`config.mk`:
```
export PLATFORM = asap7
export DESIGN_NAME = prefetch_buffer_flat
export DESIGN_NICKNAME = d
export VERILOG_FILES = /design/src/rtl/prefetch_buffer_if.sv /design/src/rtl/prefetch_buffer.sv /design/src/flat_wrapper.sv
export SDC_FILE = /design/constraint.sdc
export NUM_CORES = 1
export LEC_CHECK = 0
export ABC_AREA = 1
export BUFFER_PORTS_ARGS = -buffer_cell BUFx2_ASAP7_75t_R
export CAP_MARGIN = 20
export CORE_UTILIZATION = 55
export CORNER = BC
export DETAILED_ROUTE_END_ITERATION = 8
export GPL_ROUTABILITY_DRIVEN = 1
export PLACE_DENSITY = 0.8
export SYNTH_ARGS = -nofsm -noshare
export SYNTH_HDL_FRONTEND = slang
export SYNTH_SLANG_ARGS = --single-unit
```
`constraint.sdc`:
```
# times in ps, capacitances in fF
create_clock -name clk -period 452 [get_ports clk]
set_input_delay 90.4 -clock clk [delete_from_list [all_inputs] [get_ports clk]]
set_output_delay 90.4 -clock clk [all_outputs]
set_load 2 [all_outputs]
```
`src/rtl/prefetch_buffer_if.sv`:
```
// Signal bundle linking the prefetch buffer to the prediction table, the L2 read port
// and the data-cache miss path. The master modport is the prefetch buffer's own view.
interface prefetch_buffer_if;
    logic [31:0]  pf_addr;
    logic         pf_en;
    logic         demand_busy;
    logic         mem_read;
    logic [31:0]  mem_addr;
    logic [255:0] mem_rdata;
    logic         mem_resp;
    logic [31:0]  lookup_addr;
    logic         lookup_valid;
    logic         lookup_hit;
    logic [255:0] lookup_data;
    logic         req_full;

    modport master (
        input  pf_addr, pf_en, demand_busy, mem_rdata, mem_resp, lookup_addr, lookup_valid,
        output mem_read, mem_addr, lookup_hit, lookup_data, req_full
    );

    modport slave (
        output pf_addr, pf_en, demand_busy, mem_rdata, mem_resp, lookup_addr, lookup_valid,
        input  mem_read, mem_addr, lookup_hit, lookup_data, req_full
    );
endinterface

```
`src/rtl/prefetch_buffer.sv`:
```
// Stride-prefetch consumer: queues de-duplicated prefetch lines, fetches them over L2
// when demand misses leave the port free, and holds returned lines for cache probes.
module prefetch_buffer #(
    parameter int DEPTH = 4,
    parameter int LINES = 4
) (
    input logic              clk,
    input logic              rst_n,
    prefetch_buffer_if.master bus
);
    localparam int PW = $clog2(DEPTH);
    localparam int LW = $clog2(LINES);

    typedef enum logic [1:0] {IDLE, ISSUE, WRITE} state_t;

    state_t           state;
    state_t           state_next;
    logic [26:0]      fifo_line [DEPTH];
    logic [PW-1:0]    head;
    logic [PW-1:0]    tail;
    logic [PW:0]      count;
    logic [26:0]      buf_tag [LINES];
    logic [255:0]     buf_data [LINES];
    logic [LINES-1:0] buf_valid;
    logic [LW-1:0]    victim;
    logic [255:0]     resp_data;

    logic [26:0]      pf_line;
    logic [26:0]      lookup_line;
    logic             full;
    logic             in_fifo;
    logic             in_buf;
    logic             push;
    logic             pop;
    logic             hit;
    logic [LW-1:0]    hit_idx;
    logic [255:0]     hit_data;
    logic             unused_bits;

    assign pf_line     = bus.pf_addr[31:5];
    assign lookup_line = bus.lookup_addr[31:5];
    assign unused_bits = ^{bus.pf_addr[4:0], bus.lookup_addr[4:0]};
    assign full        = (count == (PW+1)'(DEPTH));

    // An entry is live when its distance from head is below the occupancy count.
    always_comb begin
        in_fifo = 1'b0;
        for (int i = 0; i < DEPTH; i++) begin
            if (({1'b0, PW'(i) - head} < count) && (fifo_line[i] == pf_line)) begin
                in_fifo = 1'b1;
            end
        end
        in_buf = 1'b0;
        for (int i = 0; i < LINES; i++) begin
            if (buf_valid[i] && (buf_tag[i] == pf_line)) begin
                in_buf = 1'b1;
            end
        end
    end

    assign push = bus.pf_en && !full && !in_fifo && !in_buf;

    always_comb begin
        hit      = 1'b0;
        hit_idx  = '0;
        hit_data = '0;
        for (int i = 0; i < LINES; i++) begin
            if (!hit && buf_valid[i] && (buf_tag[i] == lookup_line)) begin
                hit      = 1'b1;
                hit_idx  = LW'(i);
                hit_data = buf_data[i];
            end
        end
    end

    assign bus.lookup_hit  = hit;
    assign bus.lookup_data = hit_data;
    assign bus.req_full    = full;
    assign bus.mem_read    = (state == ISSUE);
    assign bus.mem_addr    = (state == ISSUE) ? {fifo_line[head], 5'b0} : 32'd0;

    always_comb begin
        state_next = state;
        pop        = 1'b0;
        unique case (state)
            IDLE:    if ((count != '0) && !bus.demand_busy) state_next = ISSUE;
            ISSUE:   if (bus.mem_resp) state_next = WRITE;
            WRITE: begin
                pop        = 1'b1;
                state_next = IDLE;
            end
            default: state_next = IDLE;
        endcase
    end

    // Write is ordered after consume so a fill into the slot being consumed leaves it valid.
    always_ff @(posedge clk or negedge rst_n) begin
        if (!rst_n) begin
            state     <= IDLE;
            head      <= '0;
            tail      <= '0;
            count     <= '0;
            buf_valid <= '0;
            victim    <= '0;
        end else begin
            state <= state_next;
            if (push) tail <= tail + 1'b1;
            if (pop) head <= head + 1'b1;
            count <= count + (PW+1)'(push) - (PW+1)'(pop);
            if (bus.lookup_valid && hit) buf_valid[hit_idx] <= 1'b0;
            if (state == WRITE) begin
                buf_valid[victim] <= 1'b1;
                victim            <= victim + 1'b1;
            end
        end
    end

    always_ff @(posedge clk) begin
        if (push) fifo_line[tail] <= pf_line;
        if ((state == ISSUE) && bus.mem_resp) resp_data <= bus.mem_rdata;
        if (state == WRITE) begin
            buf_tag[victim]  <= fifo_line[head];
            buf_data[victim] <= resp_data;
        end
    end
endmodule

```
`src/flat_wrapper.sv`:
```
// flat-port wrapper written by rule: the top's interface ports become plain ports
module prefetch_buffer_flat 
#(
    parameter int DEPTH = 4,
    parameter int LINES = 4
)
  (clk, rst_n, bus_pf_addr, bus_pf_en, bus_demand_busy, bus_mem_rdata, bus_mem_resp, bus_lookup_addr, bus_lookup_valid, bus_mem_read, bus_mem_addr, bus_lookup_hit, bus_lookup_data, bus_req_full);
  prefetch_buffer_if bus_i ();
  input logic clk;
  input logic rst_n;
  input wire logic [$bits(bus_i.pf_addr)-1:0] bus_pf_addr;
  input wire logic [$bits(bus_i.pf_en)-1:0] bus_pf_en;
  input wire logic [$bits(bus_i.demand_busy)-1:0] bus_demand_busy;
  input wire logic [$bits(bus_i.mem_rdata)-1:0] bus_mem_rdata;
  input wire logic [$bits(bus_i.mem_resp)-1:0] bus_mem_resp;
  input wire logic [$bits(bus_i.lookup_addr)-1:0] bus_lookup_addr;
  input wire logic [$bits(bus_i.lookup_valid)-1:0] bus_lookup_valid;
  output wire logic [$bits(bus_i.mem_read)-1:0] bus_mem_read;
  output wire logic [$bits(bus_i.mem_addr)-1:0] bus_mem_addr;
  output wire logic [$bits(bus_i.lookup_hit)-1:0] bus_lookup_hit;
  output wire logic [$bits(bus_i.lookup_data)-1:0] bus_lookup_data;
  output wire logic [$bits(bus_i.req_full)-1:0] bus_req_full;
  assign bus_i.pf_addr = bus_pf_addr;
  assign bus_i.pf_en = bus_pf_en;
  assign bus_i.demand_busy = bus_demand_busy;
  assign bus_i.mem_rdata = bus_mem_rdata;
  assign bus_i.mem_resp = bus_mem_resp;
  assign bus_i.lookup_addr = bus_lookup_addr;
  assign bus_i.lookup_valid = bus_lookup_valid;
  assign bus_mem_read = bus_i.mem_read;
  assign bus_mem_addr = bus_i.mem_addr;
  assign bus_lookup_hit = bus_i.lookup_hit;
  assign bus_lookup_data = bus_i.lookup_data;
  assign bus_req_full = bus_i.req_full;
  prefetch_buffer #(.DEPTH(DEPTH), .LINES(LINES)) u_core (.clk(clk), .rst_n(rst_n), .bus(bus_i));
endmodule
```
==> impl_metrics.ini, run 1 <==
[finish]
drive_above_1_share_pct = 23.5
regArea_sq_um = 442
fin_nets = 9130
fin_cells = 9276
area_delta_synth_final_pct = 11.0
fillers = 9295
final_core_util_pct = 61.4
finalInstanceArea_sq_um = 1210
multi_input_area_sq_um = 572
n_antenna_cell = 0

[job]
cap_viol_max_count = 0

[timing]
fin_crit_ps = 481
hold_viol = 0
tightest_slew_ps = 332
finalSetupViolations = 256
fin_setup_tns_ps = -4820
fin_ws_ps = -29.0
skew_ps = 13.4
relSlewSlack_pct = -3.72
fmaxAchievable_mhz = 2080
period_share_pct = 106
rsz0062_at_grt = yes
slew_violations = 29

[setup_path]
cpMaxStageDelayCell = DFFHQNx2
cp_data_arrival_time_ps = 391
crit_chain = NOR2x1, OR4x1, NOR2x1, NAND3x1, NOR2x1, NAND2x2, NAND2x2, BUFx12f, BUFx12f, BUFx12f, NOR3x2, NOR2x1, AOI21x1, BUFx3
start_kind = flip-flop
critPathRequiredTime_ps = 362
rr_worst_depth = 8
crit_family = simple AND/OR/NAND/NOR gates
r2r_slack_ps = 63
crit_fanout = 8
worst-setup-path-type = reg -> out
cp_num_buf_inv = 4
r2r_start = u_core.state[0]
r2r_end = u_core.buf_tag[0][13]
max_stage_delay_ps = 53
cp_common_cell = NOR2x1
cp-end-kind = output pin

[global_route]
grt_pass1_vias = 66900
grt_pass1_wl_um = 38500
grt_overflow = 0
grt.total_usage_pct = 14.1
grt_max_degree = 95

[routing]
drc = 0
wl_um = 26300
drtIter0Drc = 1536
wire_per_inst_um = 2.84
vias = 73400
ant_nets = 0
dr.pass1.iters = 6
viasPerCell = 7.92

[placement]
dpl.hpwl_um = 18400
portBuffers = 601
dpl.cell_count = 9022
place.gp.congestion = 0.638
placed_area_sq_um = 1130

[clocking]
ctsHtreeMaxLevel = 3
clkTransAtPathRegs_ps = 19
clock_sinks = 1511
cts_root_buffer = BUFx16f
cts_made_buffers = 79
clk_path_buf_depth = 3
clock_latency_ps = 84
cts_tree = built

[logic_synthesis]
synth.distinct_cells = 38
synth.most_common_cell = DFFHQNx1
synth_xor_area_share_pct = 2.57
synth-simple-area-share_pct = 26.3
yosysWarnings = 1
ys.flop_type = DFFHQNx1
synthAdderAreaFrac_pct = 0.0187
synth_async_sr_flop_share_pct = 0.993
netlist_area_sq_um = 1090
synth_top_area_share_pct = 40.0
synth.top_cells.by_count = DFFHQNx1 (1496), NOR2x1 (1288), AO21x1 (960)
synth_comb_area_leader = simple AND/OR/NAND/NOR gates
synthCells = 8301
synth_compound_area_share_pct = 22.9
seq_area_frac_synth_pct = 40.6
syn_area_per_cell_sq_um = 0.131
yosys-top-cells-area = DFFHQNx1 (40%), NOR2x1 (10%), AO21x1 (7.7%), AOI21x1 (6.2%), NAND2x1 (5.7%)
synth.largest_area_cell = DFFHQNx1
ys_ff_latch = 1511

[floorplanning]
die_y_um = 46.5
io_pins = 617
start_util_pct = 55.4
die_x_um = 46.5
core_sq_um = 1970
rows = 164
fp.dieArea_sq_um = 2160

[power_and_ir_drop]
power.density_nw_per_um2 = 19600
irDropWorstVdd_mv = 7.06
p_leak_nw = 788
p_total_w = 0.0237

[hold_path]
hold_class = in -> async

[run_status]
violations = max-slew violations, negative setup slack
status = finished with violations
## metal layers
metal  vias to the layer above  global-route usage [%]  wire (um)
M3                        4811                    29.3      12900
M1                       27700                       -          -
M4                         677                    3.65       3290
M2                       40300                    32.7       9210
M5                          10                    3.06        936
M6                           2                       0          9
M7                           -                  0.0663         14
## layout by cell type, fill, tap and decap left out, types with 15 or more instances in the layout
| cell type | n |
|---|---|
| DFFHQNx1 | 1469 |
| NOR2x1 | 1239 |
| AO21x1 | 960 |
| INVx1 | 734 |
| NAND2x1 | 700 |
| AOI21x1 | 578 |
| BUFx2 | 490 |
| AND2x2 | 462 |
| BUFx3 | 336 |
| OAI21x1 | 314 |
| NOR3x1 | 251 |
| AOI22x1 | 168 |
| OAI22x1 | 147 |
| OA21x2 | 121 |
| NAND3x1 | 121 |
| BUFx6f | 120 |
| XOR2x2 | 101 |
| BUFx24 | 75 |
| BUFx12f | 70 |
| XNOR2x2 | 68 |
| NOR2x2 | 49 |
| NOR3x2 | 27 |
| BUFx4f | 27 |
| DFFHQNx2 | 27 |
| AO22x1 | 19 |
| DFFASRHQNx1 | 15 |
| TIEHIx1 | 15 |
## report_power, final
part	total, W	internal, W	switching [W]
logic	0.00775	0.00352	0.00423
clock network	0.00460	0.00268	0.00192
registers	0.0114	0.00914	0.00225
## worst max-delay path by stage
stage                               from                    to  slack [ps]  cells past startpoint
floorplan            bus_lookup_addr[25]  bus_lookup_data[165]          50                     14
global placement     bus_lookup_addr[28]  bus_lookup_data[160]          -8                     15
detailed placement   bus_lookup_addr[21]  bus_lookup_data[174]          -7                     15
CTS                 u_core.buf_tag[0][6]  bus_lookup_data[217]         -32                     15
global route        u_core.buf_tag[0][6]  bus_lookup_data[180]         -41                     14
finish              u_core.buf_tag[0][9]  bus_lookup_data[165]         -29                     14
## metrics by stage
stage / setup slack (ps) / hold slack, ps
2_1_floorplan: 50.4 / 36.5
3_3_place_gp: -7.77 / 37.2
3_5_place_dp: -7.13 / 37.5
4_1_cts: -32.0 / 0.357
5_1_grt: -41.5 / 6.22
6_report: -29.0 / 15.1
## sequential cells by signal, indices dropped and copies added, names as in the netlist, 3 cells and up
| name | cells |
|---|---|
| u_core.resp_data | 256 |
| u_core.count | 3 |
| u_core.fifo_line | 108 |
| u_core.buf_data | 1024 |
| u_core.buf_valid | 4 |
| u_core.buf_tag | 108 |
## cell families (layout without fill, tap and decap cells)
logic type               Yosys count  after routing
buffers and inverters           1376           1922
AND/OR/NAND/NOR                 2923           2923
XOR/XNOR                         174            174
flip-flops                      1511           1511
other                              2             20
adder cells (fa/ha/maj)            1              1
AO/OA/AOI/OAI                   2314           2314
## timing repair
action                                  CTS  global route
gates cloned                             12            15
hold endpoints to repair                  8             0
setup buffers                            32            43
resized for setup                       230           201
endpoints found under the setup margin  257           257
pin swaps                                47            80
hold buffers                              8             0
## layout make-up
| class | count | share of cell area, % |
|---|---|---|
| clock buffers | 119 | 3.31 |
| well taps | 411 | 0.991 |
| inverters | 751 | 2.75 |
| flip-flops and latches | 1511 | 36.6 |
| tie cells | 20 | 0.0723 |
| multi-input cells | 5412 | 47.3 |
| repair buffers | 1028 | 8.59 |
| clock inverters | 24 | 0.427 |
No activity file was read; power rests on OpenSTA's default activity.
==> run 2, diff against run 1 <==
==> constraint.sdc (replaced) <==
# times in ps, capacitances in fF
create_clock -name clk -period 452 [get_ports clk]
set_input_delay 22.6 -clock clk [delete_from_list [all_inputs] [get_ports clk]]
set_output_delay 22.6 -clock clk [all_outputs]
set_load 2 [all_outputs]
==> run 2 against run 1 <==
Compared with the run above: the flow finishes with violations (negative setup slack); clock skew decreased by 1.5 ps; setup slack improved by 13 ps; register-to-register slack got worse by 12 ps; die area unchanged; final area grew 6.8%; combinational power increased by 11%; first-iteration DRC count is 9.6% higher; critical endpoint is now bus_lookup_data[157].
==> impl_metrics.ini, run 2 (synthesized netlist as in run 1, its figures left out) <==
[hold_path]
hold_end = u_core.fifo_line[1][4]
hold_class = in -> reg
worstHoldStart = bus_pf_addr[9]
hold-path-cell-count = 4

[finish]
area_delta_synth_final_pct = 18.5
fillers = 8226
fin_cells = 10700
n_antenna_cell = 0
largest-register = u_core.buf_data
regArea_sq_um = 442
reg_top3 = u_core.buf_data x1024, u_core.resp_data x256
drive_above_1_share_pct = 33.3
mostFrequentLayoutCell = BUFx2
largest_register_ffs = 1024
multi_input_area_sq_um = 568
fin_nets = 10500
mostFrequentLayoutCells = BUFx2 (2178), DFFHQNx1 (1481), NOR2x1 (1284)

[power_and_ir_drop]
comb_power_share_pct = 34.8
p_total_w = 0.0248
p_leak_nw = 803
irDropWorstVdd_mv = 7.91
power.share.switching_pct = 35.1
power.density_nw_per_um2 = 19200
seqPwrFrac_pct = 46.0
power.switching_w = 0.00871
clkPwrFrac_pct = 19.2
intPower_w = 0.0161

[timing]
tightest_slew_ps = 310
slew_violations = 0
relSlewSlack_pct = 3.16
hold_viol = 0
fmaxAchievable_mhz = 2140
fin_crit_ps = 468
fin_setup_tns_ps = -147
skew_ps = 11.9
finalSetupViolations = 24
period_share_pct = 103
fin_ws_ps = -15.6
rsz0062_at_grt = yes

[floorplanning]
die_y_um = 46.5
start_util_pct = 55.4
rows = 164
fp.dieArea_sq_um = 2160
die_x_um = 46.5
io_pins = 617
core_sq_um = 1970

[routing]
vias = 82700
dr.pass1.iters = 4
drc = 0
viasPerCell = 7.74
wire_per_inst_um = 2.81
drtIter0Drc = 1684
wl_um = 30000
ant_nets = 0

[clocking]
cts_root_buffer = BUFx16f
cts_made_buffers = 80
clk_path_buf_depth = 3
clkTransAtPathRegs_ps = 20
cts_tree = built
clock_latency_ps = 84
clock_sinks = 1511
ctsHtreeMaxLevel = 3

[job]
cap_viol_max_count = 0

[run_status]
violations = negative setup slack
status = finished with violations

[setup_path]
r2r_slack_ps = 51
crit_fanout = 36
critPathRequiredTime_ps = 429
r2r_end = u_core.buf_tag[0][11]
worst-setup-path-type = reg -> out
cp-end-kind = output pin
r2r_start = u_core.state[0]
start_kind = flip-flop
cp_data_arrival_time_ps = 445
rr_worst_depth = 7

[placement]
dpl.hpwl_um = 17900
place.gp.congestion = 0.646
dpl.cell_count = 8920
dp_slack_ps = 66.0
portBuffers = 601

[global_route]
grt_pass1_wl_um = 44000
grt.total_usage_pct = 16.1
grt_overflow = 0
grt_max_degree = 95
grt_pass1_vias = 76700
run 2: how the worst max path moves through the flow:
stage / from / to / slack [ps] / cells past startpoint
floorplan: u_core.count[1] / u_core.fifo_line[1][18] / 173 / 15
global placement: u_core.state[0] / u_core.buf_tag[0][4] / 54 / 7
detailed placement: u_core.state[0] / u_core.buf_tag[0][4] / 66 / 7
CTS: u_core.buf_tag[2][17] / bus_lookup_data[197] / 0.5 / 12
global route: u_core.buf_tag[1][22] / bus_lookup_data[157] / -23 / 16
finish: u_core.buf_tag[2][15] / bus_lookup_data[157] / -16 / 12
run 2: layout make-up:
cell class	count	area share [%]
tap	411	0.928
tie	20	0.0678
clock inverter	17	0.260
sequential	1511	34.2
clock buffer	120	3.31
multi-input combinational	5412	44.0
inverter	751	2.58
timing repair buffer	2445	14.6
run 2: worst max-delay path, cell delays in order (launching register included):
cell and delay (ps):
DFFHQNx1 59, NOR2x1 19, AOI21x1 12, AND4x1 23, AND3x1 23, NAND2x2 17
NAND3x2 23, BUFx6f 17, BUFx3 13, BUFx6f 17, NOR3x1 31, AOI21x1 19
BUFx2 19
run 2: timing repair:
item	in CTS	in global routing
pin swaps	4	26
resized for setup	12	77
setup endpoints to repair	253	144
hold buffers	1575	0
endpoints found under the hold margin	385	0
cloned	0	4
setup buffers	15	37
run 2: stage by stage:
stage | hold slack, ps | area [sq um] | util (%)
finish | 15.9 | 1290 | 65.6
global route | 7.93 | 1290 | 65.6
floorplan | 5.70 | 1090 | -
detailed placement | 31.0 | 1120 | 57.0
global placement | 30.9 | 1120 | 57.0
CTS | 0.0461 | 1280 | 65.2
run 2: power groups by stage:
stage	Sequential, W	Clock (W)	Combinational [W]
5_1_grt	0.0115	0.00488	0.00893
6_report	0.0114	0.00476	0.00864
3_5_place_dp	0.0115	0	0.00758
3_3_place_gp	0.0115	0	0.00747
4_1_cts	0.0113	0.00474	0.00840
2_1_floorplan	0.0112	0	0.00686
run 2: per-layer routing:
| layer | share of wire, % | routed length, um | vias to the layer above | GRT usage [%] |
|---|---|---|---|---|
| M1 | - | - | 30500 | - |
| M2 | 32 | 9520 | 44800 | 34.6 |
| M3 | 51 | 15200 | 6515 | 34.9 |
| M4 | 13 | 3970 | 904 | 4.26 |
| M5 | 4.2 | 1260 | 14 | 4.38 |
| M6 | 0.013 | 4 | 8 | 0.00572 |
| M7 | 0.12 | 36 | - | 0.168 |
==> run 3, diff against run 2 <==
--- a/config.mk
+++ b/config.mk
@@ -8,6 +8,7 @@
 export ABC_AREA = 1
 export BUFFER_PORTS_ARGS = -buffer_cell BUFx2_ASAP7_75t_R
 export CAP_MARGIN = 20
+export CORE_MARGIN = 1.5
 export CORE_UTILIZATION = 55
 export CORNER = BC
 export DETAILED_ROUTE_END_ITERATION = 8
==> run 3 against run 2 <==
Compared with the run above: the flow finishes with violations (max-slew violations, negative setup slack); utilization up 0.31 points; setup slack better by 13 ps; final cell count up 0.38%; combinational power about the same; first-iteration DRC count down 4.0%; global-route usage down 0.36 points; hold slack worse by 3.6 ps; critical path depth unchanged; non-clock buffer count up 32; sequential power about the same; clock power about the same; die area up 4.3%; critical path type unchanged; critical endpoint is now bus_lookup_data[97]; largest cell class unchanged; highest routed layer is now M6.
==> impl_metrics.ini, run 3 (synthesized netlist as in run 1, its figures left out) <==
[run_status]
status = finished with violations
violations = max-slew violations, negative setup slack

[placement]
place.gp.congestion = 0.626
dpl.cell_count = 8915
placed_area_sq_um = 1120
portBuffers = 601
dpl.hpwl_um = 18300
dp_slack_ps = 50.6

[global_route]
grt.total_usage_pct = 15.8
grt_pass1_wl_um = 45000
grt_overflow = 0
grt_pass1_vias = 77300
grt_max_degree = 83

[power_and_ir_drop]
p_leak_nw = 813
irDropWorstVdd_mv = 7.26
power.density_nw_per_um2 = 19100

[routing]
drt-m2-wl_um = 9720
wire_per_inst_um = 2.87
ant_nets = 0
dr.pass1.iters = 4
dr_wl_m3_um = 15600
drtIter0Drc = 1616
wl_um = 30800
vias = 83500
viasPerCell = 7.78
wl_m4_um = 4050
drc = 0
top_layer_used = M6

[hold_path]
hold_class = in -> reg
worstHoldStart = bus_mem_rdata[152]
hold-path-cell-count = 7
hold_end = u_core.resp_data[152]

[finish]
regArea_sq_um = 442
drive_above_1_share_pct = 33.7
fin_cells = 10700
largest-register = u_core.buf_data
mostFrequentLayoutCell = BUFx2
n_antenna_cell = 0
final_core_util_pct = 65.9
mostFrequentLayoutCells = BUFx2 (2206), DFFHQNx1 (1472), NOR2x1 (1284)
area_delta_synth_final_pct = 19.2
largest_register_ffs = 1024
finalInstanceArea_sq_um = 1300
reg_top3 = u_core.buf_data x1024, u_core.resp_data x256
fillers = 8218
multi_input_area_sq_um = 568
fin_nets = 10600

[floorplanning]
io_pins = 617
die_x_um = 47.5
rows = 164
start_util_pct = 55.3
die_y_um = 47.5
fp.dieArea_sq_um = 2260
core_sq_um = 1970

[setup_path]
crit_chain = AO22x1, AOI211x1, NAND2x1, NOR2x1, AND2x2, AND2x2, INVx3, BUFx3, BUFx6f, NOR3x1, AOI21x1, BUFx2
start_kind = flip-flop
cpMaxStageDelayCell = DFFHQNx1
max_stage_delay_ps = 51
r2r_start = u_core.head[1]
worst-setup-path-type = reg -> out
cp-end-kind = output pin
critPathRequiredTime_ps = 429
rr_worst_depth = 14
r2r_end = u_core.fifo_line[1][2]
crit_fanout = 35
cp_common_cell = AND2x2
cp_data_arrival_time_ps = 432
r2r_slack_ps = 83

[job]
cap_viol_max_count = 0

[clocking]
clock_latency_ps = 88
clk_path_buf_depth = 3
cts_made_buffers = 79
cts_root_buffer = BUFx16f
cts_tree = built
ctsHtreeMaxLevel = 3
clkTransAtPathRegs_ps = 19
clock_sinks = 1511

[timing]
fmaxAchievable_mhz = 2200
hold_viol = 0
slew_violations = 31
tightest_slew_ps = 369
rsz0062_at_grt = yes
hold_ws_ps = 12.3
finalSetupViolations = 3
fin_crit_ps = 455
fin_ws_ps = -2.66
period_share_pct = 101
skew_ps = 13.0
relSlewSlack_pct = -15.3
==> run 3: cell count changes in the layout (fill, tap and decap cells not counted), moves of 6 or more <==
cell | previous run | this run
BUFx2 | 2178 | 2206
BUFx3 | 176 | 158
BUFx12f | 2 | 17
NAND2x1 | 692 | 702
NAND2x2 | 17 | 7
DFFHQNx1 | 1481 | 1472
DFFHQNx2 | 15 | 24
BUFx6f | 79 | 87
NOR3x1 | 264 | 258
NOR3x2 | 14 | 20
==> run 3: how the worst max path moves through the flow <==
stage | depth (start not counted) | endpoint | from | slack, ps
floorplan | 15 | u_core.fifo_line[1][18] | u_core.count[1] | 173
global placement | 11 | bus_lookup_data[155] | u_core.buf_tag[0][11] | 55
detailed placement | 11 | bus_lookup_data[147] | u_core.buf_tag[0][11] | 51
CTS | 15 | bus_lookup_data[138] | u_core.buf_tag[0][11] | -4
global route | 12 | bus_lookup_data[97] | u_core.buf_tag[3][15] | -15
finish | 12 | bus_lookup_data[97] | u_core.buf_tag[3][15] | -3
==> run 3: metal layers <==
| layer | GRT usage (%) | vias up |
|---|---|---|
| M1 | - | 30600 |
| M2 | 33.6 | 45300 |
| M3 | 34.3 | 6727 |
| M4 | 4.24 | 946 |
| M5 | 4.11 | 12 |
| M6 | 0 | 0 |
| M7 | 0 | - |
==> run 3: final cells by class <==
type / instances / area share, %
Tap cell: 411 / 0.923
Timing Repair inverter: 1 / 0.00898
Tie cell: 20 / 0.0674
Multi-Input combinational cell: 5412 / 43.7
Clock inverter: 28 / 0.383
Clock buffer: 117 / 3.24
Inverter: 751 / 2.57
Sequential cell: 1511 / 34.1
Timing Repair Buffer: 2477 / 15.0
==> run 3: report_power, final <==
group          total, W  internal, W  switching [W]
registers        0.0114      0.00913        0.00227
clock network   0.00479      0.00283        0.00195
logic           0.00866      0.00411        0.00455
==> run 3: critical path: cells and delay by family (launching register included) <==
kind                   cells  cell delay [ps]
buffers and inverters      4               88
flip-flops                 1               51
AO/OA/AOI/OAI              3               48
AND/OR/NAND/NOR            5               98
==> run 3: repair_timing <==
action                                 4_1_cts  5_1_grt
endpoints found under the hold margin      385        0
hold buffers                              1599        0
resized for setup                          114       55
setup buffers                               25       28
setup endpoints to repair                  218      172
gates cloned                                 9        7
pin swaps                                    5       24
==> run 3: stage by stage <==
step           setup TNS (ps)  power (W)
3_5_place_dp                0     0.0191
2_1_floorplan               0     0.0181
5_1_grt                  -476     0.0254
6_report                -5.59     0.0248
3_3_place_gp                0     0.0189
4_1_cts                 -53.6     0.0245
